`config.mk`:
```
export PLATFORM = asap7
export DESIGN_NAME = dac_tx
export DESIGN_NICKNAME = d
export VERILOG_FILES = /design/src/rtl/dac_tx.sv
export SDC_FILE = /design/constraint.sdc
export NUM_CORES = 1
export LEC_CHECK = 0
export BUFFER_PORTS_ARGS = -buffer_cell BUFx2_ASAP7_75t_R
export CORE_MARGIN = 1.5
export CORE_UTILIZATION = 35
export CORNER = BC
export CTS_CLUSTER_DIAMETER = 5
export DETAILED_ROUTE_END_ITERATION = 12
export PLACE_DENSITY = 0.6
export SKIP_CTS_REPAIR_TIMING = 1
export SLEW_MARGIN = 10
export SYNTH_ARGS = -nofsm -noshare
export SYNTH_HDL_FRONTEND = slang
export SYNTH_SLANG_ARGS = --single-unit
```
`constraint.sdc`:
```
# times in ps, capacitances in fF
create_clock -name dclk -period 170 [get_ports dclk]
set_input_delay 8.5 -clock dclk [delete_from_list [all_inputs] [get_ports dclk]]
set_output_delay 8.5 -clock dclk [all_outputs]
set_load 2 [all_outputs]
```
`src/rtl/dac_tx.sv`:
```
// rtl/dac_tx.sv - left-justified stereo serial audio transmitter
//
// Accepts one stereo pair at a time into a holding register and serialises it
// MSB-first on a locally generated bclk/lrclk, all in the dclk domain.
//
// Ports:
//   dclk       system clock, all logic on the rising edge
//   rst        asynchronous active-low reset
//   din_l/r    parallel left/right sample, BUS_WIDTH bits
//   din_valid  pair on din_l/din_r is valid
//   din_ready  holding register can take a pair
//   bclk       serial bit clock, BCLK_DIV dclk cycles per period
//   lrclk      slot select, 0 = left, 1 = right
//   sdata      serial data, changes with bclk falling
//   underrun   one-cycle pulse at the first bit of a frame sent without data
module dac_tx #(
  parameter int BUS_WIDTH = 16,
  parameter int SLOT_BITS = 16,
  parameter int BCLK_DIV  = 4
) (
  input  logic                 dclk,
  input  logic                 rst,
  input  logic [BUS_WIDTH-1:0] din_l,
  input  logic [BUS_WIDTH-1:0] din_r,
  input  logic                 din_valid,
  output logic                 din_ready,
  output logic                 bclk,
  output logic                 lrclk,
  output logic                 sdata,
  output logic                 underrun
);

  localparam int FRAME_W = 2 * SLOT_BITS;
  localparam int DIV_W   = $clog2(BCLK_DIV);
  localparam int BIT_W   = $clog2(FRAME_W);

  localparam logic [DIV_W-1:0] DIV_LAST = DIV_W'(BCLK_DIV - 1);
  localparam logic [DIV_W-1:0] DIV_HALF = DIV_W'(BCLK_DIV / 2);
  localparam logic [BIT_W-1:0] BIT_LAST = BIT_W'(FRAME_W - 1);
  localparam logic [BIT_W-1:0] R_FIRST  = BIT_W'(SLOT_BITS);

  typedef enum logic {
    IDLE,
    RUN
  } state_t;

  state_t                 state_q, state_d;
  logic [DIV_W-1:0]       div_cnt_q, div_cnt_d;
  logic [BIT_W-1:0]       bit_cnt_q, bit_cnt_d;
  logic                   bclk_q, bclk_d;
  logic                   lrclk_q, lrclk_d;
  logic                   sdata_q, sdata_d;
  logic                   underrun_q, underrun_d;
  logic                   ready_q, ready_d;
  logic                   full_q, full_d;
  logic [BUS_WIDTH-1:0]   hold_l_q, hold_l_d;
  logic [BUS_WIDTH-1:0]   hold_r_q, hold_r_d;
  logic [FRAME_W-1:0]     shift_q, shift_d;

  logic                   tick;
  logic                   boundary;
  logic                   accept;
  logic                   load;
  logic [FRAME_W-1:0]     frame;

  always_comb begin
    state_d    = state_q;
    div_cnt_d  = div_cnt_q + 1'b1;
    bit_cnt_d  = bit_cnt_q;
    sdata_d    = sdata_q;
    shift_d    = shift_q;
    underrun_d = 1'b0;
    full_d     = full_q;
    hold_l_d   = hold_l_q;
    hold_r_d   = hold_r_q;
    load       = 1'b0;
    frame      = '0;

    tick     = (div_cnt_q == DIV_LAST);
    boundary = tick && (bit_cnt_q == BIT_LAST);
    accept   = din_valid && ready_q;

    if (tick) begin
      div_cnt_d = '0;
      bit_cnt_d = boundary ? '0 : bit_cnt_q + 1'b1;
      sdata_d   = shift_q[FRAME_W-1];
      shift_d   = shift_q << 1;
    end

    if (boundary) begin
      // Frame image: each sample left-justified in its slot, pad bits zero.
      // An empty holding register yields an all-zero frame.
      if (full_q) begin
        frame[FRAME_W-1   -: BUS_WIDTH] = hold_l_q;
        frame[SLOT_BITS-1 -: BUS_WIDTH] = hold_r_q;
        load    = 1'b1;
        full_d  = 1'b0;
        state_d = RUN;
      end else if (state_q == RUN) begin
        underrun_d = 1'b1;
      end
      sdata_d = frame[FRAME_W-1];
      shift_d = frame << 1;
    end

    // Holding is empty whenever a handshake can happen here, so it never
    // collides with the load above.
    if (accept) begin
      hold_l_d = din_l;
      hold_r_d = din_r;
      full_d   = 1'b1;
    end

    // Outputs are registered from next-state so bclk, lrclk and sdata all
    // change together on the edge ending the tick cycle.
    bclk_d  = (div_cnt_d >= DIV_HALF);
    lrclk_d = (bit_cnt_d >= R_FIRST);
    // Ready stays low for the cycle right after a load.
    ready_d = ~full_d & ~load;
  end

  always_ff @(posedge dclk or negedge rst) begin
    if (!rst) begin
      state_q    <= IDLE;
      div_cnt_q  <= '0;
      bit_cnt_q  <= '0;
      bclk_q     <= 1'b0;
      lrclk_q    <= 1'b0;
      sdata_q    <= 1'b0;
      underrun_q <= 1'b0;
      ready_q    <= 1'b1;
      full_q     <= 1'b0;
      hold_l_q   <= '0;
      hold_r_q   <= '0;
      shift_q    <= '0;
    end else begin
      state_q    <= state_d;
      div_cnt_q  <= div_cnt_d;
      bit_cnt_q  <= bit_cnt_d;
      bclk_q     <= bclk_d;
      lrclk_q    <= lrclk_d;
      sdata_q    <= sdata_d;
      underrun_q <= underrun_d;
      ready_q    <= ready_d;
      full_q     <= full_d;
      hold_l_q   <= hold_l_d;
      hold_r_q   <= hold_r_d;
      shift_q    <= shift_d;
    end
  end

  assign din_ready = ready_q;
  assign bclk      = bclk_q;
  assign lrclk     = lrclk_q;
  assign sdata     = sdata_q;
  assign underrun  = underrun_q;

endmodule
```
==> run metrics <==
Post-Syn Area per Cell=0.166 sq um; Sink Count=75; number of I/O port buffers=39; CTS buffer count=9; Synth-to-Final Area Change=35.3%; die width=14.5 um; pre-CTS WS=1.74 ps; Final WS setup=-1.64 ps; Clock Latency Late Sink=46 ps; M3 Usage GRT=9.43%; Max-Slew Margin vs Limit=74.8%; total count of max-transition violations in the final report=0; M4 GRT Util=1.76%; CP Max Fanout=12; Clock Path Buffers=2; synthesized flop and latch total=75; starting DRC count in detailed routing=72; Critical Path RT=211 ps; Critical Path AT=213 ps; sequential share of power=38.0%; Hold Path End=hold_r_q[15]$_DFFE_PN0P_; Netlist Area Pre-Place=46.7 sq um; GR peak layer=M2; critical path launch point type=flip-flop; I/O pin count=40; critical path buffer and inverter count=1; synth unique cells=22; largest net degree at the start of global routing=34; row cnt=42; Final Hold Fails=0; Design Area, Final=63.1 sq um; Chip Height=14.5 um; sequential fraction of the synthesis area=60.9%; drt drc=0; Net Switching=0.262 mW; GRT Total Usage=5.22%; via total after detailed routing=3,433; post-route insts no fill=570; fill cell total of the finished layout=679; count leader, synth=DFFASRHQNx1; Clock Pin Slew Worst Setup and Hold Paths=17 ps; post-route ant nets=0; FMAX=5830 MHz; DRT Pass-1 Iters=4; synthesis warning total=1; CP Capture Type=flip-flop; biggest cell delay along the critical path=44 ps; post-route minimum period=172 ps; H-tree depth=3; top_reg_cell synth=DFFASRHQNx1; hold path cells=5; WL M3=422 um; share of layout cells above drive strength 1=40.1%; GR Layer Usage M2=12.3%; r2r worst-path depth=4; DR WL/cell=1.59 um; CTS tree=built; RR Startpoint=bit_cnt_q[2]$_DFF_PN0_; WS Path Type=flip-flop to flip-flop; Net Sw Frac=27.0%; Final Skew=2.81 ps; Slew @ Worst Pin=80.8 ps; routed length on M2=368 um; Post-Synthesis Cells=281; CTS Root Cell=BUFx4; Internal Pwr Total=0.707 mW; max-capacitance violation count=0; M4 wire len=78 um; clock share of power=52.8%; vias in the first global route=2,894; GPL Wtd Cong=0.517; DP HPWL=610 um; Comb pwr share=9.2%; Yosys top cell area share=60.9%; failing checks=negative setup slack; DRT Wirelength=909 um; DIE AREA=212 sq um; routed vias/inst=6.02; nets=518; Cell Area, Placed=55.5 sq um; DP Cell Count=478; Setup-failing EPs final=15; status=complete, but fails checks; r2r setup slk=-2 ps; unrepaired setup endpoints after global routing=true; Overflow after GRT=0; first-pass GRT wire length=1.41 mm; PD cells=15,400 nW/um^2; multi-input combinational cell area=13.5 sq um; total power=0.969 mW; core region area=130 sq um; Max VDD drop=5500 uV; crit share post-route=101%; Area contributors post-synth=DFFASRHQNx1, AO222x2, INVx1; Worst Min Path Start=din_r[15]; crit path cell chain=OR5x1, OA211x2, BUFx6f, AO222x2; most common library cells after synthesis=DFFASRHQNx1, INVx1, AO21x1, AND3x1, AO222x2; FF/Latch Area=28.4 sq um; leading area contributor after synthesis=DFFASRHQNx1; reg-to-reg endpoint=shift_q[19]$_DFFE_PN0P_; ant diodes=0; Setup TNS=-11.2 ps; initial core utilization=35.8%; P_leak=30.9 nW; Min-Delay Path Class=primary input to flip-flop; slowest CP cell=DFFASRHQNx1; cell family with most CP delay=compound AO/OA/AOI/OAI gates; Async SR Flop Fraction=100%
==> through the flow <==
stage | hold WS (ps) | util, %
after global placement | 25.0 | 42.5
after global routing | 5.21 | 48.4
after floorplan | -17.3 | -
after CTS | -25.1 | 44.0
after detailed placement | 25.1 | 42.5
final | 7.25 | 48.4
==> sequential cells by signal, indices dropped and copies added, names as in the netlist, 5 cells and up <==
name       count
hold_r_q      16
hold_l_q      16
shift_q       31
bit_cnt_q      5
==> cells by family (layout without fill, tap and decap cells) <==
family | count (synthesis) | count (layout) | synth area share [%]
buffers and inverters | 89 | 220 | 10.0
DFF | 75 | 75 | 60.9
AOI/OAI and AO/OA | 70 | 70 | 19.3
and+or+nand+nor | 42 | 42 | 8.25
xor gates and xnor gates | 4 | 4 | 1.38
other | 1 | 75 | 0.0938
==> tightest hold or removal path, delay by kind of cell <==
| family | cells | cell delay (ps) |
|---|---|---|
| buffers and inverters | 3 | 34 |
| AOI/OAI and AO/OA | 1 | 12 |
| and+or+nand+nor | 1 | 11 |
==> final cells by class <==
type	instances	area share, %
flip-flops and latches	75	45.0
multi-input cells	116	21.4
repair buffers	136	16.5
tie cells	75	5.20
inverters	70	4.85
well taps	84	3.88
clock buffers	14	3.12
==> power by group through the flow <==
stage / registers (mW) / clock network (mW) / logic, mW
detailed placement: 0.379 / 0 / 0.0547
finish: 0.368 / 0.512 / 0.0894
global placement: 0.379 / 0 / 0.0544
floorplan: 0.379 / 0 / 0.0199
global route: 0.367 / 0.539 / 0.0955
CTS: 0.368 / 0.518 / 0.0548
==> cells in the final DEF, fill, tap and decap left out <==
cell type	synthesis	layout
AND2x2	2	2
AND3x1	31	31
AO21x1	32	32
AO222x2	31	31
AO22x1	1	1
BUFx12	0	3
BUFx2	15	117
BUFx3	1	15
BUFx4	0	9
BUFx6f	3	4
BUFx8	0	2
DFFASRHQNx1	75	75
INVx1	70	70
NAND2x1	1	1
NOR2x1	2	2
NOR3x1	1	1
OA211x2	1	1
OA21x2	3	3
OAI21x1	2	2
OR2x2	2	2
OR2x4	1	1
OR3x4	1	1
OR5x1	1	1
TIEHIx1	1	75
XOR2x2	4	4
==> routing by layer <==
metal	share of wire [%]	vias up
M1	-	1284
M2	40	1931
M3	46	186
M4	8.6	32
M5	4.3	0
M6	0	0
M7	0	-
==> worst max path at each step <==
stage,from,end,slack [ps],cells past startpoint
2_1_floorplan,bclk$_DFF_PN0_,shift_q[2]$_DFFE_PN0P_,-13,5
3_3_place_gp,bclk$_DFF_PN0_,shift_q[18]$_DFFE_PN0P_,4,4
3_5_place_dp,bclk$_DFF_PN0_,shift_q[19]$_DFFE_PN0P_,2,4
4_1_cts,bclk$_DFF_PN0_,shift_q[19]$_DFFE_PN0P_,-2,4
5_1_grt,bit_cnt_q[2]$_DFF_PN0_,shift_q[19]$_DFFE_PN0P_,-5,4
6_report,bit_cnt_q[2]$_DFF_PN0_,shift_q[19]$_DFFE_PN0P_,-2,4
(Power assumes the default switching activity.)
